### config.mk
export PLATFORM = asap7
export DESIGN_NAME = scale_ratio_gen
export DESIGN_NICKNAME = d
export VERILOG_FILES = /design/src/rtl/scale_ratio_gen.sv
export SDC_FILE = /design/constraint.sdc
export NUM_CORES = 1
export LEC_CHECK = 0
export ABC_AREA = 1
export BUFFER_PORTS_ARGS = -buffer_cell BUFx2_ASAP7_75t_R
export CAP_MARGIN = 10
export CORE_AREA = 1 1 15.1 15.3
export CORNER = BC
export CTS_BUF_LIST = BUFx4_ASAP7_75t_R
export DETAILED_ROUTE_END_ITERATION = 8
export DIE_AREA = 0 0 16.1 16.3
export HOLD_SLACK_MARGIN = 15.0
export PLACE_DENSITY = 0.93
export SYNTH_ARGS = -nofsm -noshare
export SYNTH_HDL_FRONTEND = slang
export SYNTH_SLANG_ARGS = --single-unit
export TNS_END_PERCENT = 100
### constraint.sdc
# times in ps, capacitances in fF
create_clock -name clk -period 280 [get_ports clk]
set_input_delay 28 -clock clk [delete_from_list [all_inputs] [get_ports clk]]
set_output_delay 28 -clock clk [all_outputs]
set_load 3 [all_outputs]
### src/rtl/scale_ratio_gen.sv
// scale_ratio_gen: run-time generator of fixed-point scaling ratios
// floor(src * 2^FRAC_W / dst). It has a single-ratio mode and a sweep mode
// that fills an external ratio RAM for dst = src+1 .. src+count.
// The divider is a restoring divider that produces one quotient bit per cycle.
module scale_ratio_gen #(
  parameter int SIZE_W = 11,
  parameter int FRAC_W = 16,
  parameter int ADDR_W = 10
) (
  input  logic              clk,
  input  logic              rst_n,
  input  logic              start,
  input  logic              sweep,
  input  logic [SIZE_W-1:0] src_size,
  input  logic [SIZE_W-1:0] dst_size,
  input  logic [ADDR_W-1:0] count,
  output logic              busy,
  output logic              done,
  output logic              err,
  output logic [FRAC_W-1:0] ratio,
  output logic              wr_en,
  output logic [ADDR_W-1:0] wr_addr,
  output logic [FRAC_W-1:0] wr_data
);

  localparam int BC_W = $clog2(FRAC_W) + 1;
  localparam int REM_W = SIZE_W + 2;
  localparam int DST_W = SIZE_W + 1;

  typedef enum logic [1:0] {
    S_IDLE  = 2'd0,
    S_CALC  = 2'd1,
    S_WRITE = 2'd2,
    S_DONE  = 2'd3
  } state_t;

  state_t state, state_nx;

  // Latched request and divider working registers
  logic              mode_q;
  logic [SIZE_W-1:0] src_q;
  logic [DST_W-1:0]  dst_q;
  logic [ADDR_W-1:0] cnt_q;
  logic [ADDR_W-1:0] k_q;
  logic [REM_W-1:0]  rem_q;
  logic [FRAC_W-1:0] quo_q;
  logic [BC_W-1:0]   bitcnt;

  // One restoring step: shift, compare, conditionally subtract.
  // Remainder stays below dst, so the shifted value fits in REM_W bits.
  // Result is {quotient bit, new remainder}.
  function automatic logic [REM_W:0] div_step(input logic [REM_W-1:0] r,
                                              input logic [DST_W-1:0] d);
    logic [REM_W-1:0] sh;
    logic [REM_W-1:0] dx;
    sh = {r[REM_W-2:0], 1'b0};
    dx = {1'b0, d};
    if (sh >= dx) begin
      div_step = {1'b1, sh - dx};
    end else begin
      div_step = {1'b0, sh};
    end
  endfunction

  logic [REM_W:0]    step;
  logic [REM_W-1:0]  rem_nx;
  logic [FRAC_W-1:0] quo_nx;
  logic              last_bit;
  logic              last_entry;
  logic [DST_W-1:0]  dst_sweep_nx;
  logic              single_special;

  // Divider step and sequencing conditions
  always_comb begin
    step           = div_step(rem_q, dst_q);
    rem_nx         = step[REM_W-1:0];
    quo_nx         = {quo_q[FRAC_W-2:0], step[REM_W]};
    last_bit       = (bitcnt == BC_W'(FRAC_W - 1));
    last_entry     = (k_q == cnt_q);
    dst_sweep_nx   = {1'b0, src_q} + DST_W'(k_q) + DST_W'(1);
    single_special = (dst_size == '0) || (dst_size <= src_size);
  end

  // State register
  always_ff @(posedge clk) begin
    if (!rst_n) begin
      state <= S_IDLE;
    end else begin
      state <= state_nx;
    end
  end

  // Next-state logic
  always_comb begin
    state_nx = state;
    case (state)
      S_IDLE: begin
        if (start) begin
          if (sweep) begin
            state_nx = (count == '0) ? S_DONE : S_CALC;
          end else begin
            state_nx = single_special ? S_DONE : S_CALC;
          end
        end
      end
      S_CALC: begin
        if (last_bit) begin
          state_nx = mode_q ? S_WRITE : S_DONE;
        end
      end
      S_WRITE: begin
        state_nx = last_entry ? S_DONE : S_CALC;
      end
      S_DONE: begin
        state_nx = S_IDLE;
      end
      default: begin
        state_nx = S_IDLE;
      end
    endcase
  end

  // Status strobes decoded straight from the state, so reset clears them
  always_comb begin
    busy  = (state != S_IDLE);
    done  = (state == S_DONE);
    wr_en = (state == S_WRITE);
  end

  // Operand capture, divider iteration and result registers
  always_ff @(posedge clk) begin
    if (!rst_n) begin
      err     <= 1'b0;
      ratio   <= '0;
      wr_addr <= '0;
      wr_data <= '0;
    end else begin
      case (state)
        S_IDLE: begin
          if (start) begin
            mode_q <= sweep;
            src_q  <= src_size;
            cnt_q  <= count;
            k_q    <= ADDR_W'(1);
            rem_q  <= {2'b00, src_size};
            quo_q  <= '0;
            bitcnt <= '0;
            err    <= 1'b0;
            if (sweep) begin
              dst_q <= {1'b0, src_size} + DST_W'(1);
            end else begin
              dst_q <= {1'b0, dst_size};
              if (dst_size == '0) begin
                err   <= 1'b1;
                ratio <= '0;
              end else if (dst_size <= src_size) begin
                ratio <= '1;
              end
            end
          end
        end
        S_CALC: begin
          rem_q  <= rem_nx;
          quo_q  <= quo_nx;
          bitcnt <= bitcnt + BC_W'(1);
          if (last_bit) begin
            ratio <= quo_nx;
            if (mode_q) begin
              wr_addr <= k_q;
              wr_data <= quo_nx;
            end
          end
        end
        S_WRITE: begin
          if (!last_entry) begin
            k_q    <= k_q + ADDR_W'(1);
            dst_q  <= dst_sweep_nx;
            rem_q  <= {2'b00, src_q};
            quo_q  <= '0;
            bitcnt <= '0;
          end
        end
        default: begin
        end
      endcase
    end
  end

endmodule

==> results of run 1 <==
-- cell usage after synthesis, drive strengths merged, types with 4 or more instances --
master / n / area, um2
AO21: 79 / 6.94
AND4: 4 / 0.408
AOI22: 7 / 1.02
AO22: 9 / 1.18
OA21: 87 / 8.88
XNOR2: 23 / 3.72
DFFHQN: 121 / 35.3
OAI22: 8 / 1.17
NAND2: 75 / 6.79
BUF: 54 / 5.03
AND2: 43 / 4.58
AND3: 36 / 3.15
NAND3: 5 / 0.802
XOR2: 23 / 3.69
AOI21: 54 / 6.30
OR4: 5 / 0.510
INV: 161 / 7.19
NOR2: 130 / 12.7
OAI21: 73 / 8.51
-- metal layers --
layer / global-route usage / up-vias / routed length, um
M1: - / 3506 / -
M2: 0.236 / 4598 / 830
M3: 0.245 / 528 / 1260
M4: 0.0273 / 74 / 229
M5: 0.0278 / 0 / 55
M6: 0 / 0 / 0
M7: 0 / - / 0
-- power breakdown --
| group | internal [mW] | switching (mW) | total, mW |
|---|---|---|---|
| clock network | 0.192 | 0.331 | 0.523 |
| registers | 0.900 | 0.184 | 1.08 |
| logic | 0.854 | 1.08 | 1.93 |
-- logic make-up (layout without fill, tap and decap cells) --
kind of cell,after synthesis,in the layout
AOI/OAI and AO/OA,319,319
DFF,121,121
xor gates and xnor gates,46,46
and+or+nand+nor,307,307
buffers and inverters,215,357
adders and majority gates,6,6
-- area by class of cell --
class	count	area share
clock buffers	17	0.0128
clock inverters	15	0.0200
inverters	161	0.0532
multi-input cells	678	0.538
flip-flops and latches	121	0.261
well taps	104	0.0225
repair buffers	164	0.0920
-- per-stage QoR --
stage	worst slack, ps	power (mW)
finish	15.5	3.54
global route	8.00	3.65
CTS	23.8	3.53
detailed placement	22.4	2.99
global placement	27.3	2.96
floorplan	51.1	2.86
-- worst min-delay path, stage by stage --
cell,delay [ps]
BUFx2_ASAP7_75t_R,15
OA21x2_ASAP7_75t_R,17
OA21x2_ASAP7_75t_R,11
NOR2x1_ASAP7_75t_R,7
AOI21x1_ASAP7_75t_R,7
-- final timing paths --
path                                 from  slack [ps]                  endpoint
setup / recovery    state[1]$_SDFFE_PN0P_          16     ratio[3]$_SDFFE_PN0P_
hold reg to reg   quo_q[14]$_SDFFCE_PN0P_          43  wr_data[15]$_SDFFE_PN0P_
hold / removal                dst_size[8]          17        dst_q[8]$_DFFE_PP_
setup reg to reg    state[1]$_SDFFE_PN0P_          16     ratio[3]$_SDFFE_PN0P_
-- sequential cells by signal, indices dropped and copies added, names as in the netlist --
register  cells
cnt_q        10
src_q        11
dst_q        12
ratio        16
err           1
k_q          10
bitcnt        5
mode_q        1
wr_data      16
wr_addr      10
state         2
rem_q        12
quo_q        15
==> results.txt, run 1 <==
----------------------------------------------------
[Status]
  Outcome ... completed

[Die]
  Core box area ... 197 um2
  Cell Rows ... 52
  Starting Density ... 0.610
  Num ports ... 82
  Die boundary width ... around 16 um
  Area of the die ... between 200 and 300 um2
  Die H ... about 16 um

[Detailed routing]
  Number of DRC violations after detailed-routing iteration 0 ... between 150 and 200
  WL per Instance ... 1.88 um
  Number of remaining DRC errors ... 0
  Total via count in the routed design ... 8706
  Wire length reported by the detailed router ... 2370 um
  Via-to-Cell Ratio ... between 6 and 7
  DRT Pass-1 Iters ... 4
  Remaining antenna violation count after routing ... 0

[Clock network]
  Setup bufs post-CTS ... 0
  Cts-stage hold buffer count ... 66
  Maximum level of the CTS H-tree ... 4
  Cell chosen for the clock root ... BUFx4_ASAP7_75t_R
  TritonCTS clock tree ... built
  Sink count of the clock tree ... about 120
  Worst-case clock buffer depth ... 2
  Total of cells resized after clock tree synthesis ... 0
  Total CTS buffers ... 17
  Clock latency on the worst-skew pair ... 57 ps
  Clock-pin slew reported for the worst setup and hold paths after clock tree synthesis ... 20 ps

[Placed design]
  DPL Wire Length ... around 1700 um
  I/O Buffers ... 81
  Placed Area ... roughly 130 um2
  Placer's final routability congestion estimate ... ~0.57
  Instance count after placement with tap cells included ... 1161

[Yosys]
  Sequential fraction of the synthesis area ... 0.294
  XOR/XNOR Fraction of Synth Area ... 0.0616
  Post-synth ARST share ... 0
  Most used DFF post-synth ... DFFHQNx1_ASAP7_75t_R
  Warnings from Yosys ... 1
  Post-synthesis average cell area ... around 0.12 um2
  Adder-cell area share of the yosys netlist ... 0.00837
  Simple-Gate Fraction of Synth Area ... 0.250
  Count of unique library cells instantiated by Yosys ... 37
  Syn Inst Count ... about 1000
  Synthesized Nets ... 1053
  Largest family of logic cells by synthesized area ... compound AO/OA/AOI/OAI gates
  Netlist Area Pre-Place ... about 120 um2
  Complex-gate fraction of the synthesized area ... 0.285
  Number of flip-flops and latches in the synthesized netlist ... 121

[Timing]
  Hold violation count in the final report ... 0
  Setup repair after global routing missed its margin ... no
  TNS Setup ... 0 ps
  Worst-margin pin slew ... between 100 and 150 ps
  Number of failing setup endpoints in the final timing report ... 0
  Min cycle time layout ... roughly 260 ps
  Fraction of the cycle the final worst path needs ... 0.945
  Worst-case clock skew ... ~5.5 ps
  Post-Route Hold Slack ... 16.6 ps
  Final number of max-transition violations ... 0
  Relative slew margins ... 0.633
  Peak clock frequency supported by timing ... 3.78 GHz

[Worst setup path]
  Path depth of the worst reg2reg path ... 8
  Top fanout value on the critical path ... 28
  Worst EP required ... approximately 330 ps
  Cell breakdown of the critical path ... INVx2, NOR2x1, BUFx3, INVx1, BUFx3, OA21x2, AND2x2, NOR2x2
  Startpoint Class ... flop
  Total number of cells along the worst setup path ... 8
  Kind of cell adding the most delay to the critical path ... buffers and inverters
  Data arrival time at the worst-slack endpoint ... between 300 and 400 ps
  Worst path max stage delay ... between 60 and 70 ps
  Slowest cell on the critical path ... DFFHQNx1_ASAP7_75t_R
  Category of the critical setup timing path ... reg -> reg
  Most frequent CP cell ... BUFx3_ASAP7_75t_R
  Critical path buffer and inverter count ... 4
  Crit end category ... flop

[Hold path]
  Hold Path Cell Cnt ... 5
  Path class of the lowest-slack min-delay path ... in -> reg

[Global routing]
  Wire length of the first global-routing pass ... around 3800 um
  Vias in the first global route ... 8153
  Overall fraction of global-route tracks in use ... 0.111
  Pin count of the biggest net entering global routing ... between 40 and 50
  Remaining global-route overflow ... 0

[Layout]
  Fraction of final layout cells with drive strength greater than 1 ... 0.358
  Design Area, Final ... ~140 um2
  Layout fillers ... between 800 and 900
  Multi-input combinational cell area ... 72.7 um2
  Final non-filler cell total ... ~1300
  Core utilization of the finished layout ... 0.685
  Leading cell type in the layout, fill and taps excluded ... INVx1_ASAP7_75t_R
  FF+latch area ... 35.3 um2
  Total Nets Final ... around 1200
  Area delta synth->final ... 12.4%
  Most used cells in the layout excluding fill and tap cells ... INVx1_ASAP7_75t_R, BUFx2_ASAP7_75t_R, DFFHQNx1_ASAP7_75t_R
  Diodes inserted ... 0

[Power]
  Maximum resistive drop on vdd ... about 0.0086 V
  Static leakage ... 84.8 nW
  Total power divided by cell area ... about 26000 nW/um2

[Run]
  Max capacitance violation total ... 0

----------------------------------------------------
(Power assumes the default switching activity.)
==> run 2: changes to the inputs <==
--- a/config.mk
+++ b/config.mk
@@ -14,7 +14,9 @@
 export DETAILED_ROUTE_END_ITERATION = 8
 export DIE_AREA = 0 0 16.1 16.3
 export HOLD_SLACK_MARGIN = 15.0
+export MAX_ROUTING_LAYER = M5
 export PLACE_DENSITY = 0.93
+export RECOVER_POWER = 25
 export SYNTH_ARGS = -nofsm -noshare
 export SYNTH_HDL_FRONTEND = slang
 export SYNTH_SLANG_ARGS = --single-unit
==> run 2 against run 1 <==
- via count grew 1.1%
- largest power group unchanged
- sequential power is essentially flat
- register-to-register slack is essentially flat
- wire length grew 1.8%
- first-iteration DRC count grew 22%
- setup slack is essentially flat
==> results.txt, run 2 (synthesized netlist as in run 1, its figures left out) <==
----------------------------------------------------
[Worst setup path]
  Worst reg-to-reg setup slack ... 16 ps (about the same)
  Kind of cell adding the most delay to the critical path ... compound AO/OA/AOI/OAI gates
  Path depth of the worst reg2reg path ... 12 (+4)
  Most frequent CP cell ... AOI21x1_ASAP7_75t_R
  Data arrival time at the worst-slack endpoint ... 312 ps (about the same)
  Cell breakdown of the critical path ... NAND2x1, OAI21x1, AOI21x1, FAx1, INVx1, NAND2x1, AO21x1, INVx1, AOI21x1, AOI21x1, OAI21x1, AOI21x1
  Top fanout value on the critical path ... 6 (-79%)
  Worst EP required ... 327 ps (about the same)
  Worst path max stage delay ... 59 ps (-9 ps)
  Startpoint Class ... flop
  Crit end category ... flop
  Critical path buffer and inverter count ... 2 (-2)
  Total number of cells along the worst setup path ... 12 (+4)
  Category of the critical setup timing path ... reg -> reg
  Slowest cell on the critical path ... DFFHQNx1_ASAP7_75t_R

[Layout]
  Most used cells in the layout excluding fill and tap cells ... INVx1_ASAP7_75t_R, BUFx2_ASAP7_75t_R, DFFHQNx1_ASAP7_75t_R
  Diodes inserted ... 0 (unchanged)
  Fraction of final layout cells with drive strength greater than 1 ... 0.358 (unchanged)
  Design Area, Final ... 135 um2 (about the same)
  Registers with the most flip-flops ... ratio x16, wr_data x16, quo_q x15
  Area delta synth->final ... 12.5% (about the same)
  Core utilization of the finished layout ... 0.686 (about the same)
  Leading cell type in the layout, fill and taps excluded ... INVx1_ASAP7_75t_R
  Layout fillers ... 883 (+2.2%)
  Total Nets Final ... 1182 (unchanged)

[Power]
  Maximum resistive drop on vdd ... 0.00849 V (-0.93%)
  Proportion of power drawn by combinational gates ... 0.544 (-0.002)
  Overall power consumption ... 3.56 mW (+0.61%)
  Total power divided by cell area ... 26400 nW/um2 (+0.52%)
  Internal power consumption ... 1.95 mW (+0.25%)
  Fraction of power consumed by sequential logic ... 0.304 (-0.002)
  Clock power share ... 0.152 (+0.004)
  Switching share of power ... 0.452 (+0.00199)
  Static leakage ... 85.0 nW (+0.23%)
  Total net switching power ... 1.61 mW (+1.1%)

[Clock network]
  Total CTS buffers ... 17 (unchanged)
  Clock latency on the worst-skew pair ... 57 ps (about the same)
  Clock-pin slew reported for the worst setup and hold paths after clock tree synthesis ... 22 ps (+2 ps)
  Setup bufs post-CTS ... 0 (unchanged)
  Sink count of the clock tree ... 121 (unchanged)
  Maximum level of the CTS H-tree ... 4 (unchanged)
  TritonCTS clock tree ... built
  Worst-case clock buffer depth ... 2 (unchanged)
  Cell chosen for the clock root ... BUFx4_ASAP7_75t_R

[Detailed routing]
  WL per Instance ... 1.92 um (+1.8%)
  Wire length reported by the detailed router ... 2410 um (+1.8%)
  Total via count in the routed design ... 8803 (+1.1%)
  Number of DRC violations after detailed-routing iteration 0 ... 232 (+22%)
  Number of remaining DRC errors ... 0 (unchanged)
  Remaining antenna violation count after routing ... 0 (unchanged)
  DRT M2 WL ... 825 um (-0.60%)
  M3 layer wire length in the routed design ... 1290 um (+2.5%)
  M4 routed WL ... 235 um (+2.6%)
  DRT Pass-1 Iters ... 4 (unchanged)
  Via-to-Cell Ratio ... 6.99 (+1.1%)

[Global routing]
  Pin count of the biggest net entering global routing ... 49 (unchanged)
  Vias in the first global route ... 8164 (+0.13%)
  Wire length of the first global-routing pass ... 3890 um (+1.3%)
  Remaining global-route overflow ... 0 (unchanged)
  Overall fraction of global-route tracks in use ... 0.147 (+0.0355)

[Timing]
  Worst-margin pin slew ... 156 ps (+38.2 ps)
  Fraction of the cycle the final worst path needs ... 0.945 (about the same)
  Relative slew margins ... 0.514 (-0.119)
  Min cycle time layout ... 264 ps (-0.00910 ps)
  Setup repair after global routing missed its margin ... no
  Number of failing setup endpoints in the final timing report ... 0 (unchanged)
  TNS Setup ... 0 ps (unchanged)
  Fin worst setup slack ... 15.5 ps (+0.00910 ps)
  Final number of max-transition violations ... 0 (unchanged)
  Peak clock frequency supported by timing ... 3.78 GHz (about the same)
  Worst-case clock skew ... 4.88 ps (-0.591 ps)
  Hold violation count in the final report ... 0 (unchanged)

[Die]
  Starting Density ... 0.610 (unchanged)
  Cell Rows ... 52 (unchanged)
  Num ports ... 82 (unchanged)
  Die boundary width ... 16.1 um (unchanged)
  Area of the die ... 262 um2 (unchanged)
  Die H ... 16.3 um (unchanged)
  Core box area ... 197 um2 (unchanged)

[Placed design]
  Post-Place Worst Slack ... 22.3 ps (-0.113 ps)
  I/O Buffers ... 81 (unchanged)
  Placer's final routability congestion estimate ... 0.593 (+4.9%)
  Placed Area ... 126 um2 (unchanged)
  DPL Wire Length ... 1740 um (+0.79%)

[Run]
  Max capacitance violation total ... 0 (unchanged)

[Hold path]
  Path class of the lowest-slack min-delay path ... in -> reg
  Hold Path Cell Cnt ... 5 (unchanged)

[Status]
  Outcome ... completed

----------------------------------------------------
==> run 2: changes by cell type in the layout (fill, tap and decap cells not counted) <==
cell                      before  now
CKINVDCx5p33_ASAP7_75t_R       2    3
INVx5_ASAP7_75t_R              3    1
INVx8_ASAP7_75t_R              1    4
CKINVDCx6p67_ASAP7_75t_R       3    1
INVx4_ASAP7_75t_R              0    3
INVx3_ASAP7_75t_R              4    2
INVx2_ASAP7_75t_R              7    6
CKINVDCx8_ASAP7_75t_R          0    1
INVx6_ASAP7_75t_R              3    2
==> run 2: metal layers <==
metal | vias to the layer above | part of all wire | track usage
M1 | 3504 | - | -
M2 | 4681 | 0.34 | 0.241
M3 | 543 | 0.53 | 0.249
M4 | 75 | 0.097 | 0.0255
M5 | 0 | 0.027 | 0.0274
M6 | 0 | 0 | -
M7 | - | 0 | -
==> run 2: per-stage QoR <==
step | std cells | hold slack, ps
after detailed placement | 1161 | 44.8
after global placement | 1161 | 44.4
after global routing | 1260 | 15.0
final | 1260 | 17.2
after floorplan | 1014 | 31.6
after CTS | 1259 | 15.6
==> run 2: area by class of cell <==
class                      count  area (um2)  area share
clock buffer                  17        1.74      0.0128
sequential                   121        35.3       0.261
inverter                     161        7.19      0.0532
multi-input combinational    678        72.7       0.538
timing repair buffer         164        12.4      0.0919
clock inverter                15        2.81      0.0208
tap                          104        3.03      0.0224
==> run 2: repair_timing <==
action,CTS,global route
gates resized for setup,0,0
hold buffers,66,1
hold endpoints to repair,40,1
==> run 2: path summary, 6_finish.rpt <==
check,startpoint,to
max,k_q[0]$_SDFFCE_PN1P_,dst_q[8]$_DFFE_PP_
min,dst_size[8],dst_q[8]$_DFFE_PP_
max reg2reg,k_q[0]$_SDFFCE_PN1P_,dst_q[8]$_DFFE_PP_
min reg2reg,quo_q[14]$_SDFFCE_PN0P_,wr_data[15]$_SDFFE_PN0P_
==> run 2: power by group through the flow <==
stage                     logic (mW)  clock network (mW)  registers [mW]
after global routing            2.02               0.561            1.09
after floorplan                 1.80                   0            1.06
after global placement          1.85                   0            1.10
after detailed placement        1.88                   0            1.11
after CTS                       1.93               0.536            1.08
final                           1.94               0.540            1.08
==> run 2: tightest hold or removal path, stage by stage <==
cell and delay, ps:
BUFx2_ASAP7_75t_R 15, OA21x2_ASAP7_75t_R 17, OA21x2_ASAP7_75t_R 11, NOR2x1_ASAP7_75t_R 7, AOI21x1_ASAP7_75t_R 7
==> run 3: changes to the inputs <==
--- a/config.mk
+++ b/config.mk
@@ -5,14 +5,13 @@
 export SDC_FILE = /design/constraint.sdc
 export NUM_CORES = 1
 export LEC_CHECK = 0
-export ABC_AREA = 1
 export BUFFER_PORTS_ARGS = -buffer_cell BUFx2_ASAP7_75t_R
 export CAP_MARGIN = 10
-export CORE_AREA = 1 1 15.1 15.3
+export CORE_AREA = 1 1 14.3 14.5
 export CORNER = BC
 export CTS_BUF_LIST = BUFx4_ASAP7_75t_R
 export DETAILED_ROUTE_END_ITERATION = 8
-export DIE_AREA = 0 0 16.1 16.3
+export DIE_AREA = 0 0 15.3 15.5
 export HOLD_SLACK_MARGIN = 15.0
 export MAX_ROUTING_LAYER = M5
 export PLACE_DENSITY = 0.93
==> run 3 against run 2 <==
- the run now ends with setup timing unresolved
- via count down 6.7%
- core utilization up 2.5 points
- total power shrank 30%
- critical endpoint is now dst_q[10]$_DFFE_PP_
- largest power group unchanged
- fmax fell by 11%
- synthesized area is 12% lower
- wire length shrank 0.70%
- register-to-register slack got worse by 32 ps
- combinational power is 45% lower
==> results.txt, run 3 <==
----------------------------------------------------
[Status]
  Outcome ... finished, violations left
  Violations in the final reports ... setup timing

[Detailed routing]
  Number of DRC violations after detailed-routing iteration 0 ... 213 (-8.2%)
  Via-to-Cell Ratio ... 7.43 (+6.4%)
  M4 routed WL ... 261 um (+11%)
  Number of remaining DRC errors ... 0 (unchanged)
  Remaining antenna violation count after routing ... 0 (unchanged)
  M3 layer wire length in the routed design ... 1270 um (-1.2%)
  Total via count in the routed design ... 8215 (-6.7%)
  DRT M2 WL ... 758 um (-8.1%)
  WL per Instance ... 2.17 um (+13%)
  Wire length reported by the detailed router ... 2400 um (-0.70%)
  DRT Pass-1 Iters ... 4 (unchanged)

[Layout]
  Diodes inserted ... 0 (unchanged)
  Layout fillers ... 747 (-15%)
  Final non-filler cell total ... 1105 (-12%)
  Most used cells in the layout excluding fill and tap cells ... BUFx2_ASAP7_75t_R, DFFHQNx1_ASAP7_75t_R, INVx1_ASAP7_75t_R
  Total Nets Final ... 1033 (-13%)
  Area delta synth->final ... 17.3%
  Multi-input combinational cell area ... 61.8 um2 (-15%)
  Design Area, Final ... 124 um2 (-7.9%)
  Leading cell type in the layout, fill and taps excluded ... BUFx2_ASAP7_75t_R
  FF+latch area ... 35.3 um2 (unchanged)
  Fraction of final layout cells with drive strength greater than 1 ... 0.440 (+0.0818)
  Registers with the most flip-flops ... ratio x16, wr_data x16, quo_q x15

[Placed design]
  I/O Buffers ... 81 (unchanged)
  DPL Wire Length ... 1630 um (-6.4%)
  Placer's final routability congestion estimate ... 0.661 (+11%)
  Instance count after placement with tap cells included ... 1008 (-13%)
  Placed Area ... 115 um2 (-8.8%)

[Clock network]
  Worst-case clock buffer depth ... 2 (unchanged)
  Clock-pin slew reported for the worst setup and hold paths after clock tree synthesis ... 20 ps (-2 ps)
  Clock latency on the worst-skew pair ... 56 ps (about the same)
  Sink count of the clock tree ... 121 (unchanged)
  Maximum level of the CTS H-tree ... 4 (unchanged)
  Total CTS buffers ... 17 (unchanged)
  TritonCTS clock tree ... built
  Cell chosen for the clock root ... BUFx4_ASAP7_75t_R

[Yosys]
  Post-synthesis average cell area ... 0.126 um2 (+6.4%)
  Syn Inst Count ... 841 (-17%)
  Sequential fraction of the synthesis area ... 0.333 (+0.0391)
  Leading cell types by total area after synthesis ... DFFHQNx1_ASAP7_75t_R, XNOR2x2_ASAP7_75t_R, AO21x1_ASAP7_75t_R
  Cell accounting for the most synthesized area ... DFFHQNx1_ASAP7_75t_R
  Post-synth ARST share ... 0 (unchanged)
  Cell with the most instances after synthesis ... DFFHQNx1_ASAP7_75t_R
  Most used DFF post-synth ... DFFHQNx1_ASAP7_75t_R
  Synthesized Nets ... 880 (-16%)
  Netlist Area Pre-Place ... 106 um2 (-12%)
  Number of flip-flops and latches in the synthesized netlist ... 121 (unchanged)
  Leading cell types by count after synthesis ... DFFHQNx1_ASAP7_75t_R, INVx1_ASAP7_75t_R, AO21x1_ASAP7_75t_R, NAND2x1_ASAP7_75t_R
  Top cell type's share of synthesized area ... 0.333 (+0.0391)
  Warnings from Yosys ... 1 (unchanged)
  Count of unique library cells instantiated by Yosys ... 41 (+11%)

[Worst setup path]
  Data arrival time at the worst-slack endpoint ... 343 ps (+31 ps)
  Top fanout value on the critical path ... 3 (-3)
  Worst reg-to-reg setup slack ... -16 ps (-32 ps)
  Worst EP required ... 327 ps (about the same)
  Crit end category ... flop
  Startpoint Class ... flop
  Category of the critical setup timing path ... reg -> reg

[Power]
  Fraction of power consumed by sequential logic ... 0.368 (+0.064)
  Switching share of power ... 0.368 (-0.0844)
  Internal power consumption ... 1.58 mW (-19%)
  Static leakage ... 79.7 nW (-6.2%)
  Total net switching power ... 922 uW (-43%)
  Clock power share ... 0.205 (+0.053)
  Proportion of power drawn by combinational gates ... 0.428 (-0.116)
  Maximum resistive drop on vdd ... 0.00594 V (-30%)
  Total power divided by cell area ... 20100 nW/um2 (-24%)

[Die]
  Num ports ... 82 (unchanged)
  Core box area ... 175 um2 (-11%)
  Area of the die ... 237 um2 (-9.6%)
  Die H ... 15.5 um (-4.9%)
  Die boundary width ... 15.3 um (-5.0%)
  Starting Density ... 0.606 (-0.00368)
  Cell Rows ... 49 (-5.8%)

[Timing]
  Worst-case clock skew ... 4.13 ps (-0.749 ps)
  Peak clock frequency supported by timing ... 3.38 GHz (-11%)
  Setup repair after global routing missed its margin ... yes
  Relative slew margins ... 0.703 (+0.189)
  Number of failing setup endpoints in the final timing report ... 1 (+1)
  Fraction of the cycle the final worst path needs ... 1.06 (+0.113)
  Min cycle time layout ... 296 ps (+31.6 ps)
  Final number of max-transition violations ... 0 (unchanged)
  Fin worst setup slack ... -16.1 ps (-31.6 ps)
  Worst-margin pin slew ... 95.2 ps (-60.4 ps)
  Hold violation count in the final report ... 0 (unchanged)

[Hold path]
  Path class of the lowest-slack min-delay path ... in -> reg

[Global routing]
  Overall fraction of global-route tracks in use ... 0.163 (+0.0158)
  Wire length of the first global-routing pass ... 3810 um (-2.0%)
  Pin count of the biggest net entering global routing ... 47 (-4.1%)
  Remaining global-route overflow ... 0 (unchanged)
  Vias in the first global route ... 7759 (-5.0%)

[Run]
  Max capacitance violation total ... 0 (unchanged)

----------------------------------------------------
[run 3: changes by cell type after synthesis, moves of 17 or more]
cell	delta
OAI21x1_ASAP7_75t_R	-62
NOR2x2_ASAP7_75t_R	-23
AOI21x1_ASAP7_75t_R	-42
INVx1_ASAP7_75t_R	-39
NAND2x1_ASAP7_75t_R	-21
OA211x2_ASAP7_75t_R	+45
OA21x2_ASAP7_75t_R	-55
AND2x2_ASAP7_75t_R	+17
NOR2x1_ASAP7_75t_R	-71
XNOR2x2_ASAP7_75t_R	+19
AOI211x1_ASAP7_75t_R	+20
AO22x1_ASAP7_75t_R	+19
OR3x1_ASAP7_75t_R	+31
[run 3: kinds of logic after synthesis]
kind of cell	synth area share
AO/OA/AOI/OAI	0.269
AND/OR/NAND/NOR	0.196
buffers and inverters	0.0855
flip-flops	0.333
XOR/XNOR	0.0957
adder cells (fa/ha/maj)	0.0206
[run 3: power groups by stage]
stage          Combinational [mW]  Clock (mW)  Sequential, mW
2_1_floorplan               0.888           0           0.932
3_3_place_gp                0.999           0           0.941
3_5_place_dp                 1.01           0           0.943
4_1_cts                      1.06       0.512           0.919
5_1_grt                      1.11       0.535           0.927
6_report                     1.07       0.513           0.921
[run 3: layout make-up]
type                            count  share of cell area
Clock inverter                     15              0.0264
Tap cell                           98              0.0230
Inverter                          114              0.0403
Multi-Input combinational cell    552               0.497
Clock buffer                       17              0.0139
Sequential cell                   121               0.284
Timing Repair Buffer              188               0.116
[run 3: worst paths after layout]
| kind | start | endpoint | depth (start not counted) |
|---|---|---|---|
| setup / recovery | k_q[1]$_SDFFCE_PN0P_ | dst_q[10]$_DFFE_PP_ | 13 |
| hold / removal | src_size[9] | src_q[9]$_DFFE_PP_ | 4 |
| setup reg to reg | k_q[1]$_SDFFCE_PN0P_ | dst_q[10]$_DFFE_PP_ | 13 |
| hold reg to reg | rem_q[6]$_DFFE_PP_ | rem_q[6]$_DFFE_PP_ | 1 |
[run 3: routing by layer]
| layer | vias to the layer above | part of all wire | GRT usage |
|---|---|---|---|
| M4 | 112 | 0.11 | 0.0335 |
| M3 | 580 | 0.53 | 0.270 |
| M2 | 4352 | 0.32 | 0.260 |
| M5 | 0 | 0.045 | 0.0409 |
| M7 | - | 0 | - |
| M1 | 3171 | - | - |
| M6 | 0 | 0 | - |
[run 3: stage by stage]
| step | setup WS (ps) | total power, mW | TNS (ps) | hold slack, ps | utilization |
|---|---|---|---|---|---|
| floorplan | -20.0 | 1.82 | -20.0 | 31.6 | - |
| global placement | -7.01 | 1.94 | -7.01 | 42.7 | 0.655 |
| detailed placement | -10.7 | 1.96 | -10.7 | 43.2 | 0.655 |
| CTS | -11.6 | 2.49 | -11.6 | 15.0 | 0.711 |
| global route | -24.0 | 2.57 | -25.5 | 15.0 | 0.711 |
| finish | -16.1 | 2.51 | -16.1 | 18.0 | 0.711 |
[run 3: worst max-delay path: stages (launching register included)]
cell,delay (ps)
DFFHQNx1_ASAP7_75t_R,43
AO22x1_ASAP7_75t_R,23
AO22x2_ASAP7_75t_R,20
AND2x4_ASAP7_75t_R,15
INVx3_ASAP7_75t_R,5
FAx1_ASAP7_75t_R,15
MAJx2_ASAP7_75t_R,26
OA221x2_ASAP7_75t_R,24
OR3x1_ASAP7_75t_R,23
MAJx2_ASAP7_75t_R,21
MAJx2_ASAP7_75t_R,19
XOR2x2_ASAP7_75t_R,23
OA211x2_ASAP7_75t_R,18
AO21x1_ASAP7_75t_R,11
[run 3: what timing repair did]
action	in CTS	in global routing
hold endpoints to repair	27	1
hold buffers	63	1
resized for setup	0	1
setup endpoints to repair	1	8
setup buffers	1	0
